<file path="src/rtl/issue_unit_rr_pkg.sv">
// Shared widths and the packed issue-instruction bundle for the warp issue stage.
package issue_unit_rr_pkg;

    localparam int NUM_WARPS = 8;
    localparam int WID_W     = 3;
    localparam int REG_W     = 6;
    localparam int IMM_W     = 16;
    localparam int OPC_W     = 4;
    localparam int MASK_W    = 8;
    localparam int SBE_W     = 2;

    typedef struct packed {
        logic [REG_W-1:0]  src1;
        logic [REG_W-1:0]  src2;
        logic [REG_W-1:0]  dst;
        logic [IMM_W-1:0]  imme_addr;
        logic [OPC_W-1:0]  alu_opcode;
        logic [MASK_W-1:0] active_mask;
        logic [SBE_W-1:0]  sb_entnum;
        logic              reg_write;
        logic              mem_write;
        logic              mem_read;
        logic              share_globalbar;
        logic              imme_valid;
        logic              beq;
        logic              blt;
    } issue_instr_t;

endpackage

</file>
<file path="src/rtl/issue_unit_rr_rr_arbiter8.sv">
// Combinational 8-way round-robin pick: rotate by ptr, take lowest set bit, rotate back.
module rr_arbiter8
    import issue_unit_rr_pkg::*;
(
    input  logic [NUM_WARPS-1:0] req,
    input  logic [WID_W-1:0]     ptr,
    output logic [NUM_WARPS-1:0] grant,
    output logic [WID_W-1:0]     idx
);

    logic [2*NUM_WARPS-1:0] req_dbl;
    logic [NUM_WARPS-1:0]   req_rot;
    logic [WID_W-1:0]       pick;
    logic                   found;

    // Rotate so ptr sits at bit 0, priority-pick lowest bit, then add ptr back.
    always_comb begin
        req_dbl = {req, req};
        req_rot = req_dbl[ptr +: NUM_WARPS];
        found   = 1'b0;
        pick    = '0;
        for (int i = NUM_WARPS - 1; i >= 0; i--) begin
            if (req_rot[i]) begin
                found = 1'b1;
                pick  = WID_W'(i);
            end
        end
        idx   = pick + ptr;
        grant = found ? (NUM_WARPS'(1) << idx) : '0;
    end

endmodule

</file>
<file path="src/rtl/issue_unit_rr.sv">
// Warp issue stage: round-robin pick of a ready warp, single issue register toward
// the operand collector, and per-warp branch lock until the branch resolves.
module issue_unit_rr
    import issue_unit_rr_pkg::*;
(
    input  logic                  clk,
    input  logic                  rst,
    input  logic [NUM_WARPS-1:0]  IB_Ready_Issue_IU,
    output logic [NUM_WARPS-1:0]  IU_Grant,
    input  logic [REG_W-1:0]      Src1_In,
    input  logic [REG_W-1:0]      Src2_In,
    input  logic [REG_W-1:0]      Dst_In,
    input  logic [IMM_W-1:0]      Imme_Addr_In,
    input  logic [OPC_W-1:0]      ALU_Opcode_In,
    input  logic [MASK_W-1:0]     Active_Mask_In,
    input  logic [SBE_W-1:0]      SB_EntNum_In,
    input  logic                  RegWrite_In,
    input  logic                  MemWrite_In,
    input  logic                  MemRead_In,
    input  logic                  Share_Globalbar_In,
    input  logic                  Imme_Valid_In,
    input  logic                  BEQ_In,
    input  logic                  BLT_In,
    output logic                  Valid_IU_OC,
    input  logic                  Ready_OC_IU,
    output logic [REG_W-1:0]      Src1_IU_OC,
    output logic [REG_W-1:0]      Src2_IU_OC,
    output logic [REG_W-1:0]      Dst_IU_OC,
    output logic [IMM_W-1:0]      Imme_Addr_IU_OC,
    output logic [OPC_W-1:0]      ALU_Opcode_IU_OC,
    output logic [MASK_W-1:0]     Active_Mask_IU_OC,
    output logic [SBE_W-1:0]      SB_EntNum_IU_OC,
    output logic                  RegWrite_IU_OC,
    output logic                  MemWrite_IU_OC,
    output logic                  MemRead_IU_OC,
    output logic                  Share_Globalbar_IU_OC,
    output logic                  Imme_Valid_IU_OC,
    output logic                  BEQ_IU_OC,
    output logic                  BLT_IU_OC,
    output logic [WID_W-1:0]      WarpID_IU_OC,
    input  logic                  Branch_Resolved,
    input  logic [WID_W-1:0]      Branch_WarpID,
    output logic [NUM_WARPS-1:0]  Branch_Pending
);

    issue_instr_t          instr_q, instr_d, instr_in;
    logic                  valid_q, valid_d;
    logic [WID_W-1:0]      wid_q, wid_d;
    logic [WID_W-1:0]      rr_ptr_q, rr_ptr_d;
    logic [NUM_WARPS-1:0]  pend_q, pend_d;

    logic                  can_load;
    logic [NUM_WARPS-1:0]  arb_req, arb_grant;
    logic [WID_W-1:0]      arb_idx;
    logic                  granted;

    // Arbitration only runs when the issue register can take a new instruction.
    always_comb begin
        can_load = !valid_q || Ready_OC_IU;
        arb_req  = IB_Ready_Issue_IU & ~pend_q & {NUM_WARPS{can_load && !rst}};
    end

    rr_arbiter8 u_arb (
        .req   (arb_req),
        .ptr   (rr_ptr_q),
        .grant (arb_grant),
        .idx   (arb_idx)
    );

    // Pack incoming fields of the granted warp.
    always_comb begin
        instr_in = '{src1: Src1_In, src2: Src2_In, dst: Dst_In, imme_addr: Imme_Addr_In,
                     alu_opcode: ALU_Opcode_In, active_mask: Active_Mask_In,
                     sb_entnum: SB_EntNum_In, reg_write: RegWrite_In,
                     mem_write: MemWrite_In, mem_read: MemRead_In,
                     share_globalbar: Share_Globalbar_In, imme_valid: Imme_Valid_In,
                     beq: BEQ_In, blt: BLT_In};
    end

    // Next-state for issue register, pointer and branch locks; a branch set beats a same-warp resolve.
    always_comb begin
        granted  = |arb_grant;
        instr_d  = instr_q;
        valid_d  = valid_q;
        wid_d    = wid_q;
        rr_ptr_d = rr_ptr_q;
        pend_d   = pend_q;
        if (Branch_Resolved) begin
            pend_d[Branch_WarpID] = 1'b0;
        end
        if (granted) begin
            instr_d  = instr_in;
            valid_d  = 1'b1;
            wid_d    = arb_idx;
            rr_ptr_d = arb_idx + WID_W'(1);
            if (BEQ_In || BLT_In) begin
                pend_d[arb_idx] = 1'b1;
            end
        end else if (valid_q && Ready_OC_IU) begin
            valid_d = 1'b0;
        end
    end

    // State registers with synchronous reset.
    always_ff @(posedge clk) begin
        if (rst) begin
            instr_q  <= '0;
            valid_q  <= 1'b0;
            wid_q    <= '0;
            rr_ptr_q <= '0;
            pend_q   <= '0;
        end else begin
            instr_q  <= instr_d;
            valid_q  <= valid_d;
            wid_q    <= wid_d;
            rr_ptr_q <= rr_ptr_d;
            pend_q   <= pend_d;
        end
    end

    assign IU_Grant              = arb_grant;
    assign Valid_IU_OC           = valid_q;
    assign WarpID_IU_OC          = wid_q;
    assign Branch_Pending        = pend_q;
    assign Src1_IU_OC            = instr_q.src1;
    assign Src2_IU_OC            = instr_q.src2;
    assign Dst_IU_OC             = instr_q.dst;
    assign Imme_Addr_IU_OC       = instr_q.imme_addr;
    assign ALU_Opcode_IU_OC      = instr_q.alu_opcode;
    assign Active_Mask_IU_OC     = instr_q.active_mask;
    assign SB_EntNum_IU_OC       = instr_q.sb_entnum;
    assign RegWrite_IU_OC        = instr_q.reg_write;
    assign MemWrite_IU_OC        = instr_q.mem_write;
    assign MemRead_IU_OC         = instr_q.mem_read;
    assign Share_Globalbar_IU_OC = instr_q.share_globalbar;
    assign Imme_Valid_IU_OC      = instr_q.imme_valid;
    assign BEQ_IU_OC             = instr_q.beq;
    assign BLT_IU_OC             = instr_q.blt;

endmodule
</file>
<file path="config.mk">
export PLATFORM = ihp-sg13g2
export DESIGN_NAME = issue_unit_rr
export DESIGN_NICKNAME = d
export VERILOG_FILES = /design/src/rtl/issue_unit_rr_pkg.sv /design/src/rtl/issue_unit_rr_rr_arbiter8.sv /design/src/rtl/issue_unit_rr.sv
export SDC_FILE = /design/constraint.sdc
export NUM_CORES = 1
export LEC_CHECK = 0
export BUFFER_PORTS_ARGS = -buffer_cell sg13g2_buf_2
export CAP_MARGIN = 20
export CORE_MARGIN = 24
export CORE_UTILIZATION = 45
export DETAILED_ROUTE_END_ITERATION = 10
export GPL_TIMING_DRIVEN = 0
export PLACE_DENSITY = 0.73
export SYNTH_ARGS = -nofsm -noshare
export SYNTH_HDL_FRONTEND = slang
export SYNTH_SLANG_ARGS = --single-unit
</file>
<file path="constraint.sdc">
create_clock -name clk -period 4.6 [get_ports clk]
set_clock_uncertainty 0.05 [all_clocks]
set_input_delay 0.46 -clock clk [delete_from_list [all_inputs] [get_ports clk]]
set_output_delay 0.46 -clock clk [all_outputs]
set_load 0.1 [all_outputs]
</file>
==> metrics.md, run 1 <==
| Metric | Value |
|---|---|
| Yosys top cell by area | `dfrbpq_1` |
| Post-CTS Hold Buffers | `0` |
| Via density | `5.52` |
| Pin count of the biggest net entering global routing | `17` |
| CTS sink count | `70` |
| Top-area cell type share of the netlist area | `0.460` |
| Worst skew pair latency | `0.33 ns` |
| Final setup fails | `0` |
| Max cap viols | `0` |
| Placement Rows | `33` |
| Fin nets | `824` |
| Relative slew slack | `0.874` |
| Failing checks | `max-fanout violations` |
| Mean routed wirelength per cell | `25.6 µm` |
| Final count of pins violating max slew | `0` |
| Dpl ws | `1.28 ns` |
| Post-route ant nets | `0` |
| Die area | `31200 µm²` |
| CTS clk-pin slew, worst paths | `0.03 ns` |
| Total wire length | `19.5 mm` |
| Antenna violations before repair | `0` |
| Mapped Cells | `496` |
| Startpoint Class | `input port` |
| N_taps | `0` |
| Residual DRC | `0` |
| Num CTS Buffers | `17` |
| Non-Filler Instances | `762` |
| Hold Vio Cnt, Final | `0` |
| Fin crit period | `3.30 ns` |
| Core area | `16000 µm²` |
| Syn avg cell area | `15.0 µm²` |
| PortBufs | `144` |
| Period utilization | `0.717` |
| Most used DFF post-synth | `dfrbpq_1` |
| Initial Utilization | `0.464` |
| Grt ovf | `0` |
| Vias in the first global route | `4345` |
| Overall power | `3.74 mW` |
| Starting DRT DRC Count | `238` |
| GR Util All Layers | `0.0845` |
| DP Cell Count | `735` |
| WP data required | `4.09 ns` |
| Fill cells | `917` |
| Crit path capture type | `output pin` |
| Run status | `finished with violations` |
| CTS H-Tree Depth | `4` |
| Arr. time, crit path | `2.79 ns` |
| Register area share after synthesis | `0.460` |
| Final GP Congestion | `0.558` |
| # IOs | `145` |
| Cell Area, Synth | `7450 µm²` |
| RSZ-0062 raised after global routing | `false` |
| Yosys cell types | `36` |
| Crit Path Max Fanout | `8` |
| Number of antenna cells inserted | `0` |
| Post-DP HPWL | `16.2 mm` |
| Worst vdd ir | `0.00523 V` |
| Die Wd | `177 µm` |
| Kind of critical path | `in2out` |
| Yosys Warn Count | `1` |
| Max-fanout violation count | `1` |
| Root buffer cell | `buf_4` |
| Clock tree buffer depth | `2` |
| Router iterations before antenna repair | `5` |
| Vias | `4210` |
| Final TNS setup | `0 ns` |
| Slew @ Worst Pin | `0.316 ns` |
| Final WS setup | `1.30 ns` |
| Layout Area Growth over Synthesis | `32.8%` |
| Main area contributors after synthesis | `dfrbpq_1 (46%), nand2_1 (12%), a21oi_1 (7.8%), o21ai_1 (3.5%), nor2_1 (3.0%)` |
| Postcts setup bufs | `0` |
| Die boundary height | `177 µm` |
| Fmax | `303 MHz` |
| Hold crit path type | `reg2reg` |
| Pwr dens | `378 nW/µm²` |
| # resized after CTS | `0` |
| Number of synthesized register bits | `70` |
| Fraction of layout cells with a size suffix above 1 | `0.249` |
| TritonCTS clock tree | `done` |
| Global-route wire length before repair | `29.6 mm` |
| P_leak | `432 nW` |
## metrics by stage
step,util,hold WS (ns),instance area (µm²)
finish,0.616,0.241,9890
global route,0.616,0.224,9890
CTS,0.616,0.234,9890
detailed placement,0.589,0.234,9450
global placement,0.577,0.231,9260
floorplan,-,0.390,7950
## synth_stat cells (6+ instances only)
cell type  instances
nand3b_1           6
a22oi_1           10
nor2b_1           13
buf_2              8
o21ai_1           29
nand2b_1          10
nor3_2             7
dfrbpq_1          70
and2_1             6
nand3_1           16
nor3_1            14
a21oi_1           64
nor2_1            31
nand2_1          126
buf_1             25
## placed cells by master (no fill, tap or decap), types with 15 or more instances in the layout
master | synthesis | final
inv_1 | 5 | 15
nand2_1 | 126 | 126
buf_2 | 8 | 152
buf_8 | 1 | 17
a21oi_1 | 64 | 64
dfrbpq_1 | 70 | 70
o21ai_1 | 29 | 29
buf_1 | 25 | 51
nor2_1 | 31 | 31
nand3_1 | 16 | 16
tiehi | 1 | 70
## registers in the layout, summed over array words and instances, names as in the netlist, 2 cells and up
| signal | cells |
|---|---|
| Imme_Addr_IU_OC | 16 |
| Dst_IU_OC | 6 |
| Branch_Pending | 8 |
| WarpID_IU_OC | 3 |
| Src1_IU_OC | 6 |
| ALU_Opcode_IU_OC | 4 |
| rr_ptr_q | 3 |
| Active_Mask_IU_OC | 8 |
| Src2_IU_OC | 6 |
| SB_EntNum_IU_OC | 2 |
## worst max-delay path, cell delays in order
cell	delay (ns)
buf_2	0.09
buf_16	0.08
buf_1	0.14
nand2b_2	0.21
nor3_1	0.26
or4_1	0.19
mux4_1	0.23
nor2_1	0.11
nand2_1	0.05
buf_2	0.12
buf_2	0.11
buf_1	0.18
o21ai_1	0.23
nor2_1	0.09
buf_2	0.24
## final cells by class
type	instances	area (µm²)	area share
Sequential cell	70	3430	0.347
Clock inverter	10	54.4	0.00550
Buffer	40	426	0.0431
Timing Repair Buffer	170	1500	0.151
Inverter	5	27.2	0.00275
Multi-Input combinational cell	380	3560	0.360
Tie cell	70	508	0.0514
Clock buffer	17	392	0.0396
## routing by layer
metal / vias up / global-route usage / routed length (µm)
Metal2: 1893 / 0.220 / 10700
Metal3: 112 / 0.128 / 8270
Metal1: 2201 / - / -
Metal5: - / 0 / 7
Metal4: 4 / 0 / 556
## where the power goes
group          switching, mW  total [mW]  internal [mW]
Combinational           1.59        2.14          0.555
Sequential            0.0629        1.15           1.09
Clock                  0.176       0.444          0.268
Total                   1.83        3.74           1.91
## kinds of logic (layout without fill, tap and decap cells)
| kind of cell | count (synthesis) | after routing | share of synthesized area |
|---|---|---|---|
| buf+inv | 45 | 242 | 0.0609 |
| mux | 5 | 5 | 0.0256 |
| flops | 70 | 70 | 0.460 |
| other cells | 1 | 70 | 0.000974 |
| xor+xnor | 4 | 4 | 0.00779 |
| compound gates | 114 | 114 | 0.148 |
| simple gates | 257 | 257 | 0.296 |
## path summary, 6_finish.rpt
path	to	start	cells past startpoint	slack (ns)
worst min-delay path	Imme_Addr_IU_OC[15]	Imme_Addr_IU_OC[15]	2	0.24
worst max-delay path	IU_Grant[6]	rst	15	1.30
worst max register to register	Branch_Pending[2]	Valid_IU_OC	13	2.17
worst min register to register	Imme_Addr_IU_OC[15]	Imme_Addr_IU_OC[15]	2	0.24
Note: power is estimated with default switching activity, not from simulation.
==> run 2, diff against run 1 <==
--- a/config.mk
+++ b/config.mk
@@ -11,7 +11,7 @@
 export CORE_UTILIZATION = 45
 export DETAILED_ROUTE_END_ITERATION = 10
 export GPL_TIMING_DRIVEN = 0
-export PLACE_DENSITY = 0.73
+export PLACE_DENSITY = 0.76
 export SYNTH_ARGS = -nofsm -noshare
 export SYNTH_HDL_FRONTEND = slang
 export SYNTH_SLANG_ARGS = --single-unit
==> constraint.sdc (replaced) <==
create_clock -name clk -period 2.8 [get_ports clk]
set_clock_uncertainty 0.05 [all_clocks]
set_input_delay 0.28 -clock clk [delete_from_list [all_inputs] [get_ports clk]]
set_output_delay 0.28 -clock clk [all_outputs]
set_load 0.1 [all_outputs]
==> metrics.md, run 2 (synthesis gave the netlist of run 1 again) <==
| Metric | Value |
|---|---|
| CTS clk-pin slew, worst paths | `0.03 ns (about the same)` |
| Run status | `finished with violations` |
| Post-CTS Hold Buffers | `0 (unchanged)` |
| Num CTS Buffers | `17 (unchanged)` |
| Global-route wire length before repair | `29.9 mm (+1.1%)` |
| Worst skew pair latency | `0.33 ns (about the same)` |
| Startpoint Class | `register` |
| P_leak | `427 nW (-1.0%)` |
| FF+latch area | `3430 µm² (about the same)` |
| Pint | `3.43 mW (+79%)` |
| Kind of critical path | `reg2out` |
| Fin crit period | `2.73 ns` |
| Crit Path Max Fanout | `8 (unchanged)` |
| PortBufs | `144 (unchanged)` |
| Mean routed wirelength per cell | `26.1 µm (+2.0%)` |
| Fmax | `366 MHz` |
| Clock tree buffer depth | `2 (unchanged)` |
| N_taps | `0 (unchanged)` |
| Final count of pins violating max slew | `0 (unchanged)` |
| Max-fanout violation count | `1 (unchanged)` |
| Layout Area Growth over Synthesis | `37.9%` |
| Hold Vio Cnt, Final | `0 (unchanged)` |
| Starting DRT DRC Count | `368 (+55%)` |
| Switching fraction of total power | `0.478 (-0.00985)` |
| Sequential cell fraction of total power | `0.289 (-0.019)` |
| Vias | `4442 (+5.5%)` |
| Final GP Congestion | `0.561 (+0.70%)` |
| CTS H-Tree Depth | `4 (unchanged)` |
| Final setup fails | `0 (unchanged)` |
| Core area | `16000 µm² (unchanged)` |
| Slew @ Worst Pin | `0.296 ns (-0.0206 ns)` |
| Pwr dens | `639 nW/µm² (+69%)` |
| WP data required | `2.47 ns (-1.62 ns)` |
| Worst vdd ir | `0.0311 V (+490%)` |
| Fill cells | `848 (-7.5%)` |
| Grt ovf | `0 (unchanged)` |
| Post-layout instance area | `10300 µm² (+3.9%)` |
| Die area | `31200 µm² (unchanged)` |
| Post-route ant nets | `0 (unchanged)` |
| # IOs | `145 (unchanged)` |
| Router iterations before antenna repair | `5 (unchanged)` |
| GR Util All Layers | `0.0849 (+0.000412)` |
| Relative slew slack | `0.882 (+0.00821)` |
| Overall power | `6.57 mW (+76%)` |
| Die boundary height | `177 µm (unchanged)` |
| Arr. time, crit path | `2.40 ns (-0.39 ns)` |
| TritonCTS clock tree | `done` |
| Vias in the first global route | `4402 (+1.3%)` |
| Initial Utilization | `0.464 (unchanged)` |
| Hold crit path type | `in2reg` |
| Clock power frac | `0.110 (-0.009)` |
| Final TNS setup | `0 ns (unchanged)` |
| DP Cell Count | `735 (unchanged)` |
| Max cap viols | `0 (unchanged)` |
| Crit path capture type | `output pin` |
| Number of antenna cells inserted | `0 (unchanged)` |
| CTS sink count | `70 (unchanged)` |
| Non-Filler Instances | `779 (+2.2%)` |
| Root buffer cell | `buf_4` |
| Max reg flops | `16 (unchanged)` |
| Placement Rows | `33 (unchanged)` |
| Switching power | `3.14 mW (+72%)` |
| Total wire length | `20.3 mm (+4.3%)` |
| Post-DP HPWL | `16.3 mm (+0.35%)` |
| Die Wd | `177 µm (unchanged)` |
| Combinational fraction of design power | `0.600 (+0.027)` |
| Fin nets | `841 (+2.1%)` |
| Hold WS | `0.0739 ns (-0.167 ns)` |
| Most common cell after layout, fill and taps aside | `buf_2` |
| Most frequent cells in the layout | `buf_2 (145), nand2_1 (124), tiehi (70)` |
| Period utilization | `0.975` |
| Fraction of layout cells with a size suffix above 1 | `0.276 (+0.0267)` |
| Placed Area | `9450 µm² (unchanged)` |
| Residual DRC | `0 (unchanged)` |
| Via density | `5.70 (+3.2%)` |
| Failing checks | `max-fanout violations` |
| Multi-input gate area | `3640 µm² (+2.2%)` |
| Pin count of the biggest net entering global routing | `17 (unchanged)` |
| Antenna violations before repair | `0 (unchanged)` |
==> run 2: routing by layer <==
layer / up-vias / global-route usage / wire (µm)
Metal4: 2 / 0.000290 / 787
Metal5: - / 0 / 7
Metal3: 165 / 0.123 / 8180
Metal2: 2040 / 0.229 / 11300
Metal1: 2235 / - / -
==> run 2: final timing paths <==
path                                     startpoint             endpoint  slack [ns]  cells past startpoint
worst min-delay path               Imme_Addr_In[15]  Imme_Addr_IU_OC[15]        0.07                      3
worst max register to register          rr_ptr_q[1]    Branch_Pending[0]        0.49                     15
worst max-delay path                    rr_ptr_q[1]          IU_Grant[6]        0.07                     13
worst min register to register  Imme_Addr_IU_OC[15]  Imme_Addr_IU_OC[15]        0.24                      2
==> run 2: cell type report <==
class / count / share of cell area
flip-flops and latches: 70 / 0.334
clock buffers: 17 / 0.0381
repair buffers: 188 / 0.175
tie cells: 70 / 0.0494
clock inverters: 10 / 0.00530
inverters: 5 / 0.00265
plain buffers: 39 / 0.0418
multi-input cells: 380 / 0.354
==> run 2: power by group through the flow <==
stage	registers, mW	logic [mW]	clock network [mW]
final	1.90	3.94	0.725
after detailed placement	1.91	3.50	0
after CTS	1.90	3.57	0.737
after global routing	1.92	4.19	0.779
after floorplan	2.89	1.68	0
after global placement	1.90	3.38	0
==> run 2: critical path, cell delays in order (launching register included) <==
cell      delay [ns]
dfrbpq_1        0.20
buf_16          0.09
or2_1           0.10
buf_4           0.09
nor3_1          0.26
or4_1           0.19
mux4_1          0.21
buf_2           0.11
a21oi_2         0.05
xnor2_1         0.22
nor2_2          0.09
o21ai_1         0.21
nor2_2          0.10
buf_8           0.12
==> run 2: repair_timing <==
action / CTS / global route
gates resized for setup: 4 / 40
endpoints found under the hold margin: 0 / 0
pin swaps: 2 / 14
setup buffers: 4 / 14
endpoints found under the setup margin: 8 / 8
==> run 2: through the flow <==
| stage | setup slack, ns | util |
|---|---|---|
| 2_1_floorplan | -0.000752 | - |
| 3_3_place_gp | 0.221 | 0.577 |
| 3_5_place_dp | 0.0226 | 0.589 |
| 5_1_grt | -0.0883 | 0.640 |
| 6_report | 0.0700 | 0.640 |
| 4_1_cts | -0.00354 | 0.619 |
==> run 3, diff against run 2 <==
==> constraint.sdc (replaced) <==
create_clock -name clk -period 2.3 [get_ports clk]
set_clock_uncertainty 0.05 [all_clocks]
set_input_delay 0.23 -clock clk [delete_from_list [all_inputs] [get_ports clk]]
set_output_delay 0.23 -clock clk [all_outputs]
set_load 0.1 [all_outputs]
==> metrics.md, run 3 (synthesis gave the netlist of run 1 again) <==
| Metric | Value |
|---|---|
| PortBufs | `144 (unchanged)` |
| CTS sink count | `70 (unchanged)` |
| Relative slew slack | `0.893 (+0.0107)` |
| Root buffer cell | `buf_4` |
| Crit Path Max Fanout | `6 (-2)` |
| Fmax | `390 MHz` |
| Max reg flops | `16 (unchanged)` |
| Failing checks | `max-fanout violations, negative setup slack` |
| Most common cell after layout, fill and taps aside | `buf_2` |
| Mean routed wirelength per cell | `25.9 µm (-0.77%)` |
| Worst path slowest cell | `dfrbpq_2` |
| Layout Area Growth over Synthesis | `45.1%` |
| Metal4 routed WL | `1.28 mm (+62%)` |
| Crit path capture type | `output pin` |
| Router iterations before antenna repair | `4 (-1)` |
| Slew @ Worst Pin | `0.269 ns (-0.0268 ns)` |
| RSZ-0062 raised after global routing | `true` |
| P_leak | `402 nW (-6.0%)` |
| Fraction of layout cells with a size suffix above 1 | `0.293 (+0.0175)` |
| Antenna violations before repair | `0 (unchanged)` |
| Crit path buf inv count | `4 (unchanged)` |
| Dpl ws | `-0.506 ns (-0.529 ns)` |
| Num CTS Buffers | `17 (unchanged)` |
| Final GP Congestion | `0.573 (+2.1%)` |
| Pwr dens | `774 nW/µm² (+21%)` |
| Residual DRC | `0 (unchanged)` |
| Fin crit period | `2.56 ns` |
| Worst skew pair latency | `0.34 ns (about the same)` |
| Global-route wire length before repair | `32.1 mm (+7.2%)` |
| Kind of critical path | `reg2out` |
| Vias | `4720 (+6.3%)` |
| Clock tree buffer depth | `2 (unchanged)` |
| Total wire length | `21.4 mm (+5.5%)` |
| WP data required | `2.02 ns (-0.45 ns)` |
| Die Wd | `177 µm (unchanged)` |
| Final WS setup | `-0.262 ns (-0.332 ns)` |
| TritonCTS clock tree | `done` |
| # IOs | `145 (unchanged)` |
| Final setup fails | `8 (+8)` |
| Vias in the first global route | `4658 (+5.8%)` |
| CP max stage delay | `0.22 ns (-0.04 ns)` |
| Max cap viols | `0 (unchanged)` |
| Run status | `finished with violations` |
| Period utilization | `1.11` |
| Post-layout instance area | `10800 µm² (+5.2%)` |
| Core area | `16000 µm² (unchanged)` |
| Number of antenna cells inserted | `0 (unchanged)` |
| Grt ovf | `0 (unchanged)` |
| Post-DP HPWL | `16.3 mm (+0.17%)` |
| Hold WS | `0.0237 ns (-0.0502 ns)` |
| Overall power | `8.36 mW (+27%)` |
| N_taps | `0 (unchanged)` |
| Hold Vio Cnt, Final | `0 (unchanged)` |
| Via density | `5.70 (about the same)` |
| Arr. time, crit path | `2.28 ns (-0.12 ns)` |
| Placed Area | `9500 µm² (+0.58%)` |
| DRT Metal2 WL | `11.6 mm (+2.1%)` |
| Die boundary height | `177 µm (unchanged)` |
| Hold crit path type | `in2reg` |
| Max-fanout violation count | `1 (unchanged)` |
| Worst vdd ir | `0.0109 V (-65%)` |
| GR Util All Layers | `0.0917 (+0.00682)` |
| Metal3 wire len | `8.56 mm (+4.6%)` |
| Critical Path Most Common Cell | `a22oi_1` |
| Crit-path cells | `nor2b_2 > buf_2 > nand3_1 > buf_1 > and4_1 > a22oi_1 > a21oi_1 > a22oi_1 > buf_2 > a22oi_1 > and2_1 > a21o_2 > nor2_2 > buf_8` |
| Post-route ant nets | `0 (unchanged)` |
| Initial Utilization | `0.464 (unchanged)` |
| Fin nets | `890 (+5.8%)` |
| Final count of pins violating max slew | `0 (unchanged)` |
| Top delay family on crit path | `simple AND/OR/NAND/NOR gates` |
| Die area | `31200 µm² (unchanged)` |
| CTS clk-pin slew, worst paths | `0.04 ns (about the same)` |
| Final Util | `0.673 (+0.0330)` |
| Placement Rows | `33 (unchanged)` |
| CTS H-Tree Depth | `4 (unchanged)` |
| Most frequent cells in the layout | `buf_2 (157), nand2_1 (122), buf_1 (90)` |
| Startpoint Class | `register` |
| Starting DRT DRC Count | `429 (+17%)` |
| Pin count of the biggest net entering global routing | `17 (unchanged)` |
[run 3: changes by cell type in the layout (fill, tap and decap cells not counted), moves of 2 or more]
cell / before / now
buf_2: 145 / 157
nor3_2: 9 / 11
nand2_1: 124 / 122
dlygate4sd3_1: 0 / 8
nor3_1: 12 / 10
dfrbpq_2: 1 / 8
nor2_2: 10 / 12
buf_1: 61 / 90
nor2_1: 22 / 20
dfrbpq_1: 69 / 62
nand2_2: 2 / 4
[run 3: per-layer routing]
metal	up-vias	part of all wire	track usage
Metal5	-	0.00047	0
Metal3	218	0.40	0.133
Metal2	2148	0.54	0.243
Metal1	2350	-	-
Metal4	4	0.059	0.00435
[run 3: final timing paths]
kind / from / end / slack, ns / depth (start not counted)
max reg2reg: Valid_IU_OC / Branch_Pending[1] / 0.09 / 16
max: rr_ptr_q[1] / IU_Grant[6] / -0.26 / 14
min reg2reg: Src1_IU_OC[1] / Src1_IU_OC[1] / 0.24 / 2
min: RegWrite_In / RegWrite_IU_OC / 0.02 / 3
[run 3: power breakdown]
group          switching (mW)  internal, mW
sequential              0.125          2.19
clock                   0.342         0.537
combinational            3.47          1.70
[run 3: tightest hold or removal path: stages]
cell and delay, ns:
buf_2 0.06, nand2_1 0.03, a21oi_1 0.05
[run 3: what timing repair did]
action	in CTS	in global routing
hold endpoints to repair	0	8
setup buffers	67	10
pin swaps	35	24
hold buffers	0	8
setup endpoints to repair	65	65
resized for setup	45	17
[run 3: metrics by stage]
step / setup TNS, ns / std cells
final: -2.02 / 828
after global routing: -3.62 / 828
after CTS: -1.11 / 817
after detailed placement: -8.23 / 735
after global placement: -1.05 / 709
after floorplan: 0 / 565
[run 3: layout make-up]
class                      count  area, µm²
buffer                        34        374
sequential                    70       3440
clock inverter                10       54.4
inverter                       5       27.2
tie                           70        508
timing repair buffer         242       2330
clock buffer                  17        392
fill                         819       5240
multi-input combinational    380       3680
